==> config.mk <==
export PLATFORM = asap7
export DESIGN_NAME = dac_ad5668_frame_decoder_flat
export DESIGN_NICKNAME = d
export VERILOG_FILES = /design/src/rtl/dac_ad5668_pkg.sv /design/src/rtl/dac_ad5668_frame_decoder_if.sv /design/src/rtl/dac_spi_edge_sync.sv /design/src/rtl/dac_ad5668_frame_decoder.sv /design/src/flat_wrapper.sv
export SDC_FILE = /design/constraint.sdc
export NUM_CORES = 1
export LEC_CHECK = 0
export ABC_AREA = 1
export BUFFER_PORTS_ARGS = -buffer_cell BUFx4_ASAP7_75t_R
export CAP_MARGIN = 10
export CORE_MARGIN = 1
export CORE_UTILIZATION = 45
export CORNER = TC
export CTS_CLUSTER_SIZE = 14
export DETAILED_ROUTE_END_ITERATION = 6
export GPL_ROUTABILITY_DRIVEN = 0
export HOLD_SLACK_MARGIN = 15.0
export PLACE_DENSITY = 0.71
export SLEW_MARGIN = 20
export SYNTH_ARGS = -nofsm -noshare
export SYNTH_HDL_FRONTEND = slang
export SYNTH_HIERARCHICAL = 1
export SYNTH_MINIMUM_KEEP_SIZE = 0
export SYNTH_SLANG_ARGS = --single-unit
==> constraint.sdc <==
# times in ps, capacitances in fF
create_clock -name dac_sm_clk -period 460 [get_ports dac_sm_clk]
set_input_delay 46 -clock dac_sm_clk [delete_from_list [all_inputs] [get_ports dac_sm_clk]]
set_output_delay 46 -clock dac_sm_clk [all_outputs]
set_load 5 [all_outputs]
==> src/rtl/dac_ad5668_pkg.sv <==
// Shared definitions for the AD5668 frame decoder: command codes, frame field
// positions, FSM encoding and channel-select helpers.
package dac_ad5668_pkg;

  localparam logic [3:0] CMD_WR_IN      = 4'h0;
  localparam logic [3:0] CMD_UPD        = 4'h1;
  localparam logic [3:0] CMD_WR_UPD_ALL = 4'h2;
  localparam logic [3:0] CMD_WR_UPD     = 4'h3;
  localparam logic [3:0] CMD_PWR        = 4'h4;
  localparam logic [3:0] CMD_CLR        = 4'h5;
  localparam logic [3:0] CMD_LDAC       = 4'h6;
  localparam logic [3:0] CMD_RST        = 4'h7;
  localparam logic [3:0] CMD_REF        = 4'h8;

  localparam logic [3:0] ADDR_ALL = 4'hF;

  localparam int CMD_LSB  = 24;
  localparam int ADDR_LSB = 20;
  localparam int DATA_LSB = 4;
  localparam int PD_LSB   = 8;

  typedef enum logic [1:0] {
    ST_IDLE    = 2'd0,
    ST_SHIFT   = 2'd1,
    ST_DECODE  = 2'd2,
    ST_WAIT_HI = 2'd3
  } dec_state_e;

  // Addresses 8..14 name no channel; 15 is the broadcast address.
  function automatic logic addr_illegal(input logic [3:0] addr);
    return (addr >= 4'd8) && (addr != ADDR_ALL);
  endfunction

  function automatic logic [7:0] chan_sel(input logic [3:0] addr);
    logic [7:0] sel;
    if (addr == ADDR_ALL) begin
      sel = 8'hFF;
    end else if (addr < 4'd8) begin
      sel = 8'h01 << addr[2:0];
    end else begin
      sel = 8'h00;
    end
    return sel;
  endfunction

endpackage

==> src/rtl/dac_ad5668_frame_decoder_if.sv <==
// The three AD5668 serial pins as seen by one decoder instance.
interface dac_ad5668_frame_decoder_if;
  logic spi_sclk;
  logic spi_sync_n;
  logic spi_din;

  modport master (output spi_sclk, output spi_sync_n, output spi_din);
  modport slave  (input  spi_sclk, input  spi_sync_n, input  spi_din);
endinterface

==> src/rtl/dac_spi_edge_sync.sv <==
// Synchronizes SCLK/SYNC/DIN into dac_sm_clk and detects SCLK/SYNC edges.
module dac_spi_edge_sync #(
  parameter int SYNC_STAGES = 2
) (
  input  logic dac_sm_clk,
  input  logic reset,
  input  logic sclk,
  input  logic sync_n,
  input  logic din,
  output logic sclk_fall,
  output logic sync_fall,
  output logic sync_rise,
  output logic sync_n_s,
  output logic din_s
);

  localparam int MSB = SYNC_STAGES - 1;

  logic [MSB:0] sclk_q, sclk_d;
  logic [MSB:0] sync_q, sync_d;
  logic [MSB:0] din_q,  din_d;
  logic         sclk_last_q, sclk_last_d;
  logic         sync_last_q, sync_last_d;

  always_comb begin
    sclk_d      = {sclk_q[MSB-1:0], sclk};
    sync_d      = {sync_q[MSB-1:0], sync_n};
    din_d       = {din_q[MSB-1:0],  din};
    sclk_last_d = sclk_q[MSB];
    sync_last_d = sync_q[MSB];
  end

  // Clearing to 0 means a SYNC already low at reset release never looks like a fall.
  always_ff @(posedge dac_sm_clk) begin
    if (reset) begin
      sclk_q      <= '0;
      sync_q      <= '0;
      din_q       <= '0;
      sclk_last_q <= 1'b0;
      sync_last_q <= 1'b0;
    end else begin
      sclk_q      <= sclk_d;
      sync_q      <= sync_d;
      din_q       <= din_d;
      sclk_last_q <= sclk_last_d;
      sync_last_q <= sync_last_d;
    end
  end

  assign sclk_fall = sclk_last_q & ~sclk_q[MSB];
  assign sync_fall = sync_last_q & ~sync_q[MSB];
  assign sync_rise = ~sync_last_q & sync_q[MSB];
  assign sync_n_s  = sync_q[MSB];
  assign din_s     = din_q[MSB];

endmodule

==> src/rtl/dac_ad5668_frame_decoder.sv <==
// AD5668 loopback monitor: captures 32-bit frames and mirrors input/DAC/power-down state.
// Optional DAC_DECODE_ERRCNT_EN adds a saturating err_count output.
module dac_ad5668_frame_decoder
  import dac_ad5668_pkg::*;
#(
  parameter int SYNC_STAGES = 2,
  parameter int FRAME_BITS  = 32
) (
  input  logic                        dac_sm_clk,
  input  logic                        reset,
  dac_ad5668_frame_decoder_if.slave   spi,
  output logic [127:0]                input_regs,
  output logic [127:0]                dac_regs,
  output logic [7:0]                  pd_mask,
  output logic                        frame_valid,
  output logic [3:0]                  frame_cmd,
  output logic [3:0]                  frame_addr,
  output logic [15:0]                 frame_data,
  output logic                        frame_err,
  output logic [15:0]                 frame_count
`ifdef DAC_DECODE_ERRCNT_EN
  ,
  output logic [15:0]                 err_count
`endif
);

  logic sclk_fall_s, sync_fall_s, sync_rise_s, sync_n_s, din_s;

  dac_spi_edge_sync #(.SYNC_STAGES(SYNC_STAGES)) u_edge_sync (
    .dac_sm_clk (dac_sm_clk),
    .reset      (reset),
    .sclk       (spi.spi_sclk),
    .sync_n     (spi.spi_sync_n),
    .din        (spi.spi_din),
    .sclk_fall  (sclk_fall_s),
    .sync_fall  (sync_fall_s),
    .sync_rise  (sync_rise_s),
    .sync_n_s   (sync_n_s),
    .din_s      (din_s)
  );

  dec_state_e        state_q, state_d;
  logic [31:0]       shift_q, shift_d;
  logic [5:0]        bit_cnt_q, bit_cnt_d;
  logic [7:0][15:0]  in_q, in_d;
  logic [7:0][15:0]  dac_q, dac_d;
  logic [7:0]        pd_q, pd_d;
  logic              valid_q, valid_d;
  logic              err_q, err_d;
  logic [3:0]        cmd_q, cmd_d;
  logic [3:0]        addr_q, addr_d;
  logic [15:0]       data_q, data_d;
  logic [15:0]       cnt_q, cnt_d;
`ifdef DAC_DECODE_ERRCNT_EN
  logic [15:0]       errcnt_q, errcnt_d;
`endif

  logic [3:0]  dec_cmd_s, dec_addr_s;
  logic [15:0] dec_data_s;
  logic [7:0]  dec_sel_s;
  logic        dec_pd_s;

  assign dec_cmd_s  = shift_q[CMD_LSB +: 4];
  assign dec_addr_s = shift_q[ADDR_LSB +: 4];
  assign dec_data_s = shift_q[DATA_LSB +: 16];
  assign dec_sel_s  = chan_sel(dec_addr_s);
  assign dec_pd_s   = (shift_q[PD_LSB +: 2] != 2'b00);

  // Frame FSM next-state and command application.
  always_comb begin
    state_d   = state_q;
    shift_d   = shift_q;
    bit_cnt_d = bit_cnt_q;
    in_d      = in_q;
    dac_d     = dac_q;
    pd_d      = pd_q;
    valid_d   = 1'b0;
    err_d     = 1'b0;
    cmd_d     = cmd_q;
    addr_d    = addr_q;
    data_d    = data_q;
    cnt_d     = cnt_q;
    case (state_q)
      ST_IDLE: begin
        if (sync_fall_s) begin
          state_d   = ST_SHIFT;
          bit_cnt_d = 6'd0;
        end else begin
          state_d   = ST_IDLE;
        end
      end
      ST_SHIFT: begin
        if (bit_cnt_q == 6'(FRAME_BITS)) begin
          state_d = ST_DECODE;
        end else if (sync_rise_s) begin
          state_d = ST_IDLE;
          err_d   = 1'b1;
        end else if (sclk_fall_s) begin
          shift_d   = {shift_q[30:0], din_s};
          bit_cnt_d = bit_cnt_q + 6'd1;
        end else begin
          state_d = ST_SHIFT;
        end
      end
      ST_DECODE: begin
        state_d = ST_WAIT_HI;
        valid_d = 1'b1;
        cmd_d   = dec_cmd_s;
        addr_d  = dec_addr_s;
        data_d  = dec_data_s;
        cnt_d   = cnt_q + 16'd1;
        if (addr_illegal(dec_addr_s)) begin
          err_d = 1'b1;
        end else begin
          case (dec_cmd_s)
            CMD_WR_IN: begin
              for (int i = 0; i < 8; i++) if (dec_sel_s[i]) in_d[i] = dec_data_s;
            end
            CMD_UPD: begin
              for (int i = 0; i < 8; i++) if (dec_sel_s[i]) dac_d[i] = in_q[i];
            end
            CMD_WR_UPD_ALL: begin
              for (int i = 0; i < 8; i++) if (dec_sel_s[i]) in_d[i] = dec_data_s;
              dac_d = in_d;
            end
            CMD_WR_UPD: begin
              for (int i = 0; i < 8; i++) begin
                if (dec_sel_s[i]) begin
                  in_d[i]  = dec_data_s;
                  dac_d[i] = dec_data_s;
                end
              end
            end
            CMD_PWR: begin
              for (int i = 0; i < 8; i++) if (shift_q[i]) pd_d[i] = dec_pd_s;
            end
            CMD_LDAC: begin
              for (int i = 0; i < 8; i++) if (shift_q[i]) dac_d[i] = in_q[i];
            end
            CMD_RST: begin
              in_d  = '0;
              dac_d = '0;
              pd_d  = 8'h00;
            end
            default: begin
              pd_d = pd_q;
            end
          endcase
        end
      end
      ST_WAIT_HI: begin
        if (sync_n_s) begin
          state_d = ST_IDLE;
        end else begin
          state_d = ST_WAIT_HI;
        end
      end
      default: begin
        state_d = ST_IDLE;
      end
    endcase
  end

`ifdef DAC_DECODE_ERRCNT_EN
  // Saturating count of error pulses.
  always_comb begin
    if (err_d && (errcnt_q != 16'hFFFF)) begin
      errcnt_d = errcnt_q + 16'd1;
    end else begin
      errcnt_d = errcnt_q;
    end
  end
`endif

  // State and registered outputs.
  always_ff @(posedge dac_sm_clk) begin
    if (reset) begin
      state_q   <= ST_IDLE;
      shift_q   <= 32'h0;
      bit_cnt_q <= 6'd0;
      in_q      <= '0;
      dac_q     <= '0;
      pd_q      <= 8'h00;
      valid_q   <= 1'b0;
      err_q     <= 1'b0;
      cmd_q     <= 4'h0;
      addr_q    <= 4'h0;
      data_q    <= 16'h0;
      cnt_q     <= 16'h0;
`ifdef DAC_DECODE_ERRCNT_EN
      errcnt_q  <= 16'h0;
`endif
    end else begin
      state_q   <= state_d;
      shift_q   <= shift_d;
      bit_cnt_q <= bit_cnt_d;
      in_q      <= in_d;
      dac_q     <= dac_d;
      pd_q      <= pd_d;
      valid_q   <= valid_d;
      err_q     <= err_d;
      cmd_q     <= cmd_d;
      addr_q    <= addr_d;
      data_q    <= data_d;
      cnt_q     <= cnt_d;
`ifdef DAC_DECODE_ERRCNT_EN
      errcnt_q  <= errcnt_d;
`endif
    end
  end

  assign input_regs  = in_q;
  assign dac_regs    = dac_q;
  assign pd_mask     = pd_q;
  assign frame_valid = valid_q;
  assign frame_err   = err_q;
  assign frame_cmd   = cmd_q;
  assign frame_addr  = addr_q;
  assign frame_data  = data_q;
  assign frame_count = cnt_q;
`ifdef DAC_DECODE_ERRCNT_EN
  assign err_count   = errcnt_q;
`endif

endmodule

==> src/flat_wrapper.sv <==
// flat-port wrapper written by rule: the top's interface ports become plain ports
module dac_ad5668_frame_decoder_flat import dac_ad5668_pkg::*;
#(
  parameter int SYNC_STAGES = 2,
  parameter int FRAME_BITS  = 32
)
  (dac_sm_clk, reset, input_regs, dac_regs, pd_mask, frame_valid, frame_cmd, frame_addr, frame_data, frame_err, frame_count, spi_spi_sclk, spi_spi_sync_n, spi_spi_din);
  dac_ad5668_frame_decoder_if spi_i ();
  input  logic dac_sm_clk;
  input  logic reset;
  output logic [127:0] input_regs;
  output logic [127:0] dac_regs;
  output logic [7:0] pd_mask;
  output logic frame_valid;
  output logic [3:0] frame_cmd;
  output logic [3:0] frame_addr;
  output logic [15:0] frame_data;
  output logic frame_err;
  output logic [15:0] frame_count;
  input wire logic [$bits(spi_i.spi_sclk)-1:0] spi_spi_sclk;
  input wire logic [$bits(spi_i.spi_sync_n)-1:0] spi_spi_sync_n;
  input wire logic [$bits(spi_i.spi_din)-1:0] spi_spi_din;
  assign spi_i.spi_sclk = spi_spi_sclk;
  assign spi_i.spi_sync_n = spi_spi_sync_n;
  assign spi_i.spi_din = spi_spi_din;
  dac_ad5668_frame_decoder #(.SYNC_STAGES(SYNC_STAGES), .FRAME_BITS(FRAME_BITS)) u_core (.dac_sm_clk(dac_sm_clk), .reset(reset), .spi(spi_i), .input_regs(input_regs), .dac_regs(dac_regs), .pd_mask(pd_mask), .frame_valid(frame_valid), .frame_cmd(frame_cmd), .frame_addr(frame_addr), .frame_data(frame_data), .frame_err(frame_err), .frame_count(frame_count));
endmodule
Word-level counts from Yosys, hierarchy flattened --
Index checks and enable logic that the tools add are counted.
Cells by class: equality and inequality tests 49, bitwise operators 9, add/subtract/negate cells 2, shift operators 1, divide/modulo/power cells 0, multiply operators 0, mux-type cells 61, magnitude comparators 2, reductions and logical operators 28
Operators by type and width (number):
- 128-bit case mux with 5 select lines | 1
- 16-bit 2-to-1 mux | 32
- 128-bit case mux with 2 select lines | 1
- 2-bit by 1-bit inequality test with 1-bit output, second input constant | 34
- 6-bit AND reduction | 8
- 4-bit AND reduction | 9
- 6-bit 2-to-1 mux | 4
- 16-bit by 1-bit adder with 16-bit output, second input constant | 1
- 8-bit 2-to-1 mux | 2
- 8-bit case mux with 2 select lines | 1
- 1-bit 2-to-1 mux | 13
- 4-bit by 3-bit equality test with 1-bit output, second input constant | 3
- 6-bit case mux with 2 select lines | 1
- 4-bit by 2-bit equality test with 1-bit output, second input constant | 2
- 2-bit 2-to-1 mux | 4
- 4-bit inequality test, second input constant | 2
- 2-bit case mux with 4 select lines | 1
- 2-bit nonzero test | 4
- 1-bit by 3-bit << shifter with 8-bit output, first input constant | 1
- 6-bit by 1-bit adder with 6-bit output, second input constant | 1
- 6-bit equality test, second input constant | 1
- 1-bit NOT | 6
- 5-bit AND reduction | 1
- 5-bit nonzero test | 1
- 14 further kinds | 18
Storage, ports and cells: memories 0, output and inout port bits 306, RAM bits 0, ROM bits 0, bits of input ports 5, register bits 350, word-level logic and storage cells 190, bits in latches 0

Depth between registers and ports, before layout --
Gate-level depths: netlist of the first run.
depth after elaboration 6, gate-level depth with buffers 11, mapped depth without buffers 9

Hierarchy --
Netlist of the first run, hierarchy kept.
Modules (own cells, without submodules):
- dac_ad5668_frame_decoder | sequential area each 99.727 µm², instances 1, cells an instance 2643, area an instance 309.256 µm²
- dac_spi_edge_sync | sequential area each 2.333 µm², instances 1, cells an instance 27, area an instance 4.432 µm²

Worst setup path before layout of the first run --
Ideal clock, no wire load.
path type register to register, start point register u_core.shift_q[25], end point register u_core.dac_q, in the netlist u_core/dac_regs[69], path slack 119.4 ps, setup time 21.1 ps, path buffers 4, arrival time 319.5 ps, required time 438.9 ps, cell stages (with the launch flop) 12, clock period less this slack 340.6 ps, cell sequence DFFHQNx1 INVx2 NAND2x1 AO21x1 BUFx2 INVx1 BUFx3 BUFx3 BUFx3 OAI21x1 AOI21x1 AOI21x1
Between the ends: cells in the longest elaborated chain, start to end 3, elaborated cells on any way between the ends 11, those cells by class 8 x eq/ne; 1 x mux; 2 x reduce/logical
Ends and longest elaborated chain:
- from (decl) | line dac_ad5668_frame_decoder.sv:43 | logic [31:0] shift_q, shift_d;
- from (signal assigned) | line dac_ad5668_frame_decoder.sv:195 | shift_q <= shift_d;
- 4-bit by 3-bit equality test with 1-bit output, or another cell as far along | line dac_ad5668_frame_decoder.sv:115 | case (dec_cmd_s)
- 5-bit nonzero test (no source line) / 2-bit by 1-bit inequality test with 1-bit output (equally long branches)
- 6-bit AND reduction (no source line)
- to (signal assigned) | line dac_ad5668_frame_decoder.sv:182 | dac_q <= '0;
- to (signal assigned) | line dac_ad5668_frame_decoder.sv:198 | dac_q <= dac_d;
- to (decl) | line dac_ad5668_frame_decoder.sv:46 | logic [7:0][15:0] dac_q, dac_d;
Several ways; a longest one is shown, not always the timed one. A chain may end at the register's enable or synchronous reset.

Worst setup path in the final report of the first run --
start point register u_core.shift_q[27], end point register u_core.dac_q, in the netlist u_core/dac_regs[11]
Same word-level chain as after synthesis.

==> metrics, run 1 <==
run status=finished clean; Levels on crit path=7; largest net degree at the start of global routing=131; # Max-Cap Violations=0; dominant cells by area after synthesis=DFFHQNx1, OA21x2, OAI21x1; Data required, critical path=~540 ps; routed via count=24.0k; CTS H-tree lvls=1; register bit total from synthesis=350; die extent in x=28.4 µm; number of warnings printed during yosys synthesis=34; dominant cell type by count on the critical path=NOR2x1; gate count of the mapped netlist=2,670; routed wire length per instance=around 2.8 µm; register cell area after layout=between 100 and 150 µm²; DRT Wirelength=a little under 9 mm; number of distinct library cell variants in the gate-level netlist after synthesis=35; Post-Place Setup Slack=40.4 ps; number of standard-cell rows in the floorplan=97; initial core utilization=between 40% and 50%; clock buffer count from CTS=28; Static Leakage=approximately 410 nW; placed instance count=around 3.1k; initial drt markers=approximately 450; Skew-Pair Late Insertion Delay=102 ps; number of buffers and inverters on the critical path=1; total negative slack=0 ps; CORE AREA=just under 700 µm²; Remaining Overflow, GRT=0; post-CTS clock slew at the launch and capture registers of the worst setup and hold paths=around 14 ps; unrepaired setup endpoints after global routing=false; layout cell share with drive strength beyond 1=roughly a third; wire length of the first global-routing pass=12.8 mm; peak supply drop=0.00365 V; cell type contributing the most total cell area after synthesis=DFFHQNx1; die outline height=28.4 µm; worst setup margin=about 28 ps; classification of the worst-slack hold path=in -> reg; number of input and output port buffers inserted=a little over 300; Syn-to-layout area delta=13.2%; cells on worst reg2reg path=7; Post CTS Setup Buffer Count=0; Largest stage delay, worst path=between 80 and 90 ps; fin crit period=432 ps; combined area of all synthesized cells=314 µm²; portion of synthesized cell area occupied by the leading cell type=32.5%; Filler Cell Count=around 3.5k; DR pass1 iterations=4; drt drc=0; category of the worst setup path launch point=flip-flop; cells along the critical path=NAND2x1, NOR2x1, OAI21x1, NOR3x2, INVx4, NOR2x1, NOR2x1; Max Transition Viols Final=0; final layout net count=around 2.9k; DPL Wire Length=5.98 mm; boundary pin count=311; mean post-synth cell area=around 0.12 µm²; timing-limited maximum frequency=about 2.3 GHz; clk buf depth=3; worst path arrival time=a little over 500 ps; number of antenna repair diodes=0; worst-case headroom to the max-slew limit=approximately 37%; Crit path max-delay family=simple AND/OR/NAND/NOR gates; number of setup violations in the final report=0; net count after synthesis=~2.7k; primary flip-flop cell chosen by synthesis mapping=DFFHQNx1; Max Fanout on Critical Path=17; crit share post-route=roughly 94%; Tightest Pin Transition=between 200 and 250 ps; die footprint=~810 µm²; utilization after layout=about half; vias per cell=7.66; final clock skew=11.1 ps; Antenna Nets Post-Route=0; post-route insts no fill=between 3k and 4k; global-route usage over all layers=about an eighth; Crit Path Class=reg -> reg; asr flop ratio synth=0%; vias in the first global route=between 20k and 25k; count of cells along the worst hold path=5; clock root cell=BUFx8; CTS tree=done; share of synthesized area occupied by flip-flops and latches=between 30% and 40%; library cell contributing the largest single delay on the critical path=NOR3x2; combined area of the multi-input logic cells=180 µm²; sort of element at the end of the critical path=flip-flop; power density normalized to cell area=~4800 nW/µm²; CTS sink count=350; count of final hold-check violations=0
-- stage by stage --
step | hold WS [ps] | power [mW] | area [µm²]
finish | 27.7 | 1.70 | 355
global route | 23.1 | 1.73 | 355
CTS | 21.9 | 1.70 | 355
detailed placement | 51.9 | 0.980 | 345
global placement | 51.0 | 0.980 | 345
floorplan | 49.5 | 0.974 | 314
-- cells in the final DEF (no fill, tap or decap), drive strengths merged --
master | Yosys | final
OA211 | 1 | 1
AOI22 | 16 | 16
OAI21 | 283 | 283
NAND2 | 278 | 278
AO21 | 51 | 51
AOI21 | 165 | 165
AO32 | 1 | 1
DFFHQN | 350 | 350
INV | 367 | 367
BUF | 195 | 421
NOR2 | 299 | 299
AND2 | 90 | 90
OR3 | 8 | 8
AOI211 | 3 | 3
NAND3 | 37 | 37
OAI22 | 1 | 1
OR2 | 2 | 2
AND4 | 1 | 1
OA21 | 443 | 443
AND3 | 67 | 67
NOR3 | 7 | 7
XOR2 | 4 | 4
OR4 | 1 | 1
-- logic make-up (layout without fill, tap and decap cells) --
family	count (synthesis)	in the layout	synth area share, %
AO/OA/AOI/OAI	964	964	33.5
AND/OR/NAND/NOR	790	790	23.7
flip-flops	350	350	32.5
XOR/XNOR	4	4	0.205
buffers and inverters	562	788	10.1
-- state kept, by name, indices dropped and copies added (netlist names), 2 cells and up --
| name | count |
|---|---|
| u_core/u_edge_sync/din_q | 2 |
| u_core/input_regs | 128 |
| u_core/bit_cnt_q | 6 |
| u_core/dac_regs | 128 |
| u_core/shift_q | 28 |
| u_core/frame_count | 16 |
| u_core/frame_cmd | 4 |
| u_core/state_q | 2 |
| u_core/frame_data | 16 |
| u_core/u_edge_sync/sync_q | 2 |
| u_core/frame_addr | 4 |
| u_core/u_edge_sync/sclk_q | 2 |
| u_core/pd_mask | 8 |
-- power breakdown --
group          internal (mW)  switching (mW)  total, mW
clock network          0.408           0.337      0.745
registers              0.908         0.00190      0.910
logic                 0.0123          0.0329     0.0456
total                   1.33           0.371       1.70
-- tightest hold or removal path: cells and delay by family --
| kind | cells | cell delay [ps] |
|---|---|---|
| AO/OA/AOI/OAI | 2 | 29 |
| buffers and inverters | 3 | 63 |
-- worst paths after layout --
path,slack [ps],to,from
worst max-delay path,28,u_core/dac_regs[11],u_core/shift_q[27]
worst max register to register,28,u_core/dac_regs[11],u_core/shift_q[27]
worst min register to register,51,u_core/u_edge_sync/din_q[1],u_core/u_edge_sync/din_q[0]
worst min-delay path,28,u_core/frame_count[6],reset
-- synthesized netlist by cell type (all sizes together), types with 7 or more instances --
cell and instances:
BUF 195, NOR3 7, OAI21 283, AOI22 16, NAND2 278, OR3 8
AOI21 165, AND2 90, NAND3 37, DFFHQN 350, NOR2 299, INV 367
AND3 67, OA21 443, AO21 51
-- per-layer routing --
metal	wire, µm	GRT usage [%]	vias to the layer above
M1	-	-	9005
M2	3290	29.7	13100
M3	4230	25.6	1645
M4	949	3.43	265
M5	334	3.10	0
M6	0	0	0
M7	0	0	-
-- what timing repair did --
item	4_1_cts	5_1_grt
hold buffers	15	0
endpoints found under the hold margin	21	0
setup endpoints to repair	0	0
gates resized for setup	0	0
-- layout make-up --
class                      count  area share, %
inverter                     367           4.65
clock buffer                  29           2.50
timing repair buffer         392           11.4
multi-input combinational   1758           50.7
tap                          243           2.00
sequential                   350           28.7
Note: power is estimated with default switching activity, not from simulation.
==> run 2: changes to the inputs <==
CORE_UTILIZATION = 35   (was 45)
PLACE_DENSITY = 0.6   (was 0.71)
==> metrics, run 2 (synthesis gave the netlist of run 1 again) <==
run status=finished clean; count of final hold-check violations=0 (unchanged); DR pass1 iterations=4 (unchanged); category of the worst setup path launch point=flip-flop; Largest stage delay, worst path=86 ps (-2 ps); hold wc startpoint=reset; Data required, critical path=541 ps (about the same); CTS H-tree lvls=1 (unchanged); post-route total power=1.71 mW (+0.28%); clock root cell=BUFx8; fin crit period=398 ps (-33.7 ps); final layout net count=2,914 (+0.41%); routed wire length per instance=2.97 µm (+5.8%); global-route usage over all layers=10.7% (-2.0 points); worst hold slack across all endpoints=26.5 ps (-1.15 ps); vias per cell=7.58 (-1.1%); cells on worst reg2reg path=9 (+2); CORE AREA=887 µm² (+29%); Antenna Nets Post-Route=0 (unchanged); clk buf depth=3 (unchanged); timing-limited maximum frequency=2.51 GHz (+8.5%); Skew-Pair Late Insertion Delay=101 ps (about the same); worst-case headroom to the max-slew limit=29.8% (-7.1 points); Max Fanout on Critical Path=63 (+46); die extent in x=31.9 µm (+12%); reg2reg setup slack=62 ps (+34 ps); initial drt markers=468 (+4.7%); vias in the first global route=21.5k (-0.99%); CTS tree=done; drt drc=0 (unchanged); die outline height=31.9 µm (+12%); boundary pin count=311 (unchanged); DRT Wirelength=9.45 mm (+7.4%); Syn-to-layout area delta=13.7%; R2R Path Start=u_core/state_q[0]; DPL Wire Length=6.49 mm (+8.5%); Tightest Pin Transition=225 ps (+22.7 ps); largest net degree at the start of global routing=81 (-38%); routed via count=24.1k (+0.30%); # Max-Cap Violations=0 (unchanged); number of buffers and inverters on the critical path=4 (+3); worst flop-to-flop path endpoint=u_core/input_regs[11]; most common library cell in the layout ignoring fill and taps=OA21x2; worst path arrival time=479 ps (-33 ps); CP endpoint=u_core/input_regs[11]; cells along the critical path=INVx2, NOR2x2, INVx2, AOI21x1, INVx3, NOR2x1, BUFx6f, OA21x2, OA21x2; Static Leakage=416 nW (+0.24%); worst setup margin=62.1 ps (+33.7 ps); Post-Place Setup Slack=69.8 ps (+29.4 ps); power density normalized to cell area=4780 nW/µm² (-0.20%); initial core utilization=35.4% (-10 points); Filler Cell Count=4,370 (+25%); die footprint=1020 µm² (+26%); library cell contributing the largest single delay on the critical path=DFFHQNx1; number of standard-cell rows in the floorplan=110 (+13%); Remaining Overflow, GRT=0 (unchanged); number of setup violations in the final report=0 (unchanged); crit share post-route=86.5% (-7.3 points); utilization after layout=40.2% (-11 points); wire length of the first global-routing pass=13.6 mm (+5.9%); layout cell share with drive strength beyond 1=34.9% (+0.27 points); Crit path max-delay family=buffers and inverters; final clock skew=10.7 ps (-0.396 ps); CTS sink count=350 (unchanged); number of antenna repair diodes=0 (unchanged); post-CTS clock slew at the launch and capture registers of the worst setup and hold paths=14 ps (about the same); classification of the worst-slack hold path=in -> reg; peak supply drop=0.00296 V (-19%); total negative slack=0 ps (unchanged); count of cells along the worst hold path=5 (unchanged); clock buffer count from CTS=28 (unchanged); Crit Path Class=reg -> reg; Levels on crit path=9 (+2); number of input and output port buffers inserted=310 (unchanged); Post CTS Setup Buffer Count=0 (unchanged); unrepaired setup endpoints after global routing=false; sort of element at the end of the critical path=flip-flop; most used cells in the layout excluding fill and tap cells=OA21x2, INVx1, DFFHQNx1, BUFx4, NOR2x1; Critical Path Start=u_core/state_q[0]; Max Transition Viols Final=0 (unchanged)
[run 2: worst min path at each step]
stage,end,slack [ps]
final,u_core/bit_cnt_q[0],27
after global routing,u_core/bit_cnt_q[0],23
after floorplan,u_core/bit_cnt_q[5],49
after CTS,u_core/frame_count[0],19
after global placement,u_core/bit_cnt_q[5],51
after detailed placement,u_core/bit_cnt_q[5],52
[run 2: stage by stage]
step	instances	area [µm²]
after floorplan	2670	314
final	3184	357
after global routing	3184	357
after detailed placement	3140	347
after CTS	3184	357
after global placement	3140	347
[run 2: layout make-up]
cell class / count / area (µm²) / share of cell area [%]
Clock buffer: 29 / 8.86 / 2.48
Inverter: 367 / 16.5 / 4.63
Multi-Input combinational cell: 1758 / 180 / 50.5
Sequential cell: 350 / 102 / 28.6
Tap cell: 276 / 8.05 / 2.26
Timing Repair Buffer: 404 / 41.2 / 11.6
[run 2: worst reg2reg max path, stage by stage (launching register included)]
cell      delay, ps
DFFHQNx1         86
INVx2            25
NOR2x2           17
INVx2            12
AOI21x1          25
INVx3            36
NOR2x1           31
BUFx6f           37
OA21x2           91
OA21x2           21
[run 2: routing by layer]
metal	vias up	GRT usage [%]	wire length (µm)
M4	255	3.14	878
M3	1541	21.5	4510
M2	13300	25.5	3780
M7	-	0	0
M1	9029	-	-
M5	0	1.95	276
M6	0	0	0
[run 2: where the power goes]
part | internal [mW] | switching (mW)
Sequential | 0.908 | 0.00190
Combinational | 0.0130 | 0.0335
Clock | 0.408 | 0.340
[run 2: timing repair]
item | CTS | global route
hold buffers | 15 | 0
gates resized for setup | 0 | 0
endpoints found under the hold margin | 21 | 0
==> run 3: changes to the inputs <==
CORE_ASPECT_RATIO = 0.5   (was unset)
CTS_CLUSTER_SIZE = 12   (was 14)
==> metrics, run 3 (synthesis gave the netlist of run 1 again) <==
run status=finished clean; number of setup violations in the final report=0 (unchanged); number of input and output port buffers inserted=310 (unchanged); routed wire length per instance=2.91 µm (-2.1%); Antenna Nets Post-Route=0 (unchanged); wire length of the first global-routing pass=13.1 mm (-3.7%); die outline height=23.2 µm (-27%); number of antenna repair diodes=0 (unchanged); sequential share of power=49.7% (-3.7 points); post-CTS clock slew at the launch and capture registers of the worst setup and hold paths=12 ps (-2 ps); Syn-to-layout area delta=14.0%; dominant cell type by count on the critical path=NOR2x1; Static Leakage=422 nW (+1.4%); Skew-Pair Late Insertion Delay=94 ps (-6 ps); worst path arrival time=486 ps (+7 ps); count of final hold-check violations=0 (unchanged); Power Internal=1.44 mW (+8.1%); classification of the worst-slack hold path=in -> reg; DPL Wire Length=6.31 mm (-2.8%); global-route usage over all layers=10.4% (-0.35 points); power density normalized to cell area=5140 nW/µm² (+7.4%); final clock skew=10.8 ps (+0.0413 ps); M3 Usage GRT=21.3% (-0.16 points); boundary pin count=311 (unchanged); number of standard-cell rows in the floorplan=78 (-29%); largest net degree at the start of global routing=131 (+62%); Crit Path Class=reg -> reg; Data required, critical path=535 ps (-6 ps); DRT Wirelength=9.07 mm (-4.0%); clk buf depth=3 (unchanged); most heavily used metal layer in global routing=M2; worst hold slack across all endpoints=31.7 ps (+5.13 ps); Tightest Pin Transition=188 ps (-36.3 ps); drt drc=0 (unchanged); vias per cell=7.60 (+0.30%); initial core utilization=35.2% (-0.14 points); fin crit period=411 ps (+13.0 ps); share of power burned in combinational logic=2.6% (about the same); Filler Cell Count=4,408 (+0.87%); most common library cell in the layout ignoring fill and taps=OA21x2; DR pass1 iterations=4 (unchanged); Max Transition Viols Final=0 (unchanged); vias in the first global route=21.5k (+0.033%); worst-case headroom to the max-slew limit=41.1% (+11 points); timing-limited maximum frequency=2.43 GHz (-3.2%); die extent in x=44.3 µm (+39%); category of the worst setup path launch point=flip-flop; CORE AREA=890 µm² (+0.40%); grt M2 use=24.2% (-1.3 points); clock buffer count from CTS=35 (+25%); net switching fraction of the power=21.8% (-0.25 points); die footprint=1030 µm² (+0.72%); clock network power share=47.7% (+3.8 points); most used cells in the layout excluding fill and tap cells=OA21x2, INVx1, DFFHQNx1, BUFx4, NOR2x1; library cell contributing the largest single delay on the critical path=BUFx3; final layout net count=2,928 (+0.48%); post-route total power=1.84 mW (+7.7%); clock root cell=BUFx8; cells along the critical path=INVx1, NAND3x2, BUFx3, BUFx16f, AO21x1, NAND2x1, OAI21x1, NOR2x1, NOR2x1; layout cell share with drive strength beyond 1=35.3% (+0.36 points); CTS H-tree lvls=2 (+1); unrepaired setup endpoints after global routing=false; initial drt markers=462 (-1.3%); Largest stage delay, worst path=63 ps (-22 ps); total negative slack=0 ps (unchanged); # Max-Cap Violations=0 (unchanged); CTS tree=done; Remaining Overflow, GRT=0 (unchanged); routed via count=23.7k (-1.7%); sort of element at the end of the critical path=flip-flop; power dissipated by switching net loads=0.400 mW (+6.5%); CTS sink count=350 (unchanged); Max Fanout on Critical Path=30 (-52%); crit share post-route=89.3% (+2.8 points); peak supply drop=0.00237 V (-20%); M4 demand-to-capacity share in global routing=2.45% (-0.69 points)
## run 3: changes by cell type in the layout (fill, tap and decap cells not counted), sizes merged
cell	before	now
INV	367	368
BUF	433	448
## run 3: worst paths after layout
check	start	endpoint	slack, ps	cells past startpoint
hold / removal	reset	u_core/u_edge_sync/sync_q[1]	32	4
hold reg to reg	u_core/u_edge_sync/sclk_q[0]	u_core/u_edge_sync/sclk_q[1]	51	1
setup reg to reg	u_core/shift_q[22]	u_core/dac_regs[105]	49	9
setup / recovery	u_core/shift_q[22]	u_core/dac_regs[105]	49	9
## run 3: power groups by stage
stage	clock network, mW	registers [mW]	logic (mW)
floorplan	0	0.936	0.0380
global placement	0	0.937	0.0451
detailed placement	0	0.937	0.0453
CTS	0.882	0.914	0.0474
global route	0.914	0.912	0.0494
finish	0.877	0.913	0.0473
## run 3: final cells by class
cell class | instances | area, µm² | share of cell area, %
clock inverter | 1 | 0.146 | 0.0408
sequential | 350 | 102 | 28.5
tap | 196 | 5.72 | 1.60
multi-input combinational | 1758 | 180 | 50.3
timing repair buffer | 411 | 42.1 | 11.8
inverter | 367 | 16.5 | 4.61
clock buffer | 37 | 11.1 | 3.11
## run 3: layer usage
metal / wire length [µm] / vias to the layer above
M1: - / 9058
M2: 3550 / 13000
M3: 4450 / 1329
M4: 753 / 349
M5: 318 / 0
M6: 0 / 0
M7: 0 / -
## run 3: critical path, delay by kind of cell, from the launching register on
family / cells / cell delay (ps)
flops: 1 / 62
buf+inv: 3 / 143
compound gates: 2 / 45
simple gates: 4 / 103
## run 3: per-stage QoR
stage / instances / cell area, µm² / util, % / worst slack (ps)
CTS: 3119 / 357 / 40.1 / 63.3
global route: 3120 / 358 / 40.2 / 43.2
global placement: 3066 / 345 / 38.7 / 69.5
detailed placement: 3066 / 345 / 38.7 / 61.3
finish: 3120 / 358 / 40.2 / 49.1
floorplan: 2670 / 314 / - / 119
## run 3: what timing repair did
action	4_1_cts	5_1_grt
setup buffers	0	0
gates resized for setup	0	0
endpoints found under the setup margin	0	0
hold endpoints to repair	15	0
hold buffers	15	0
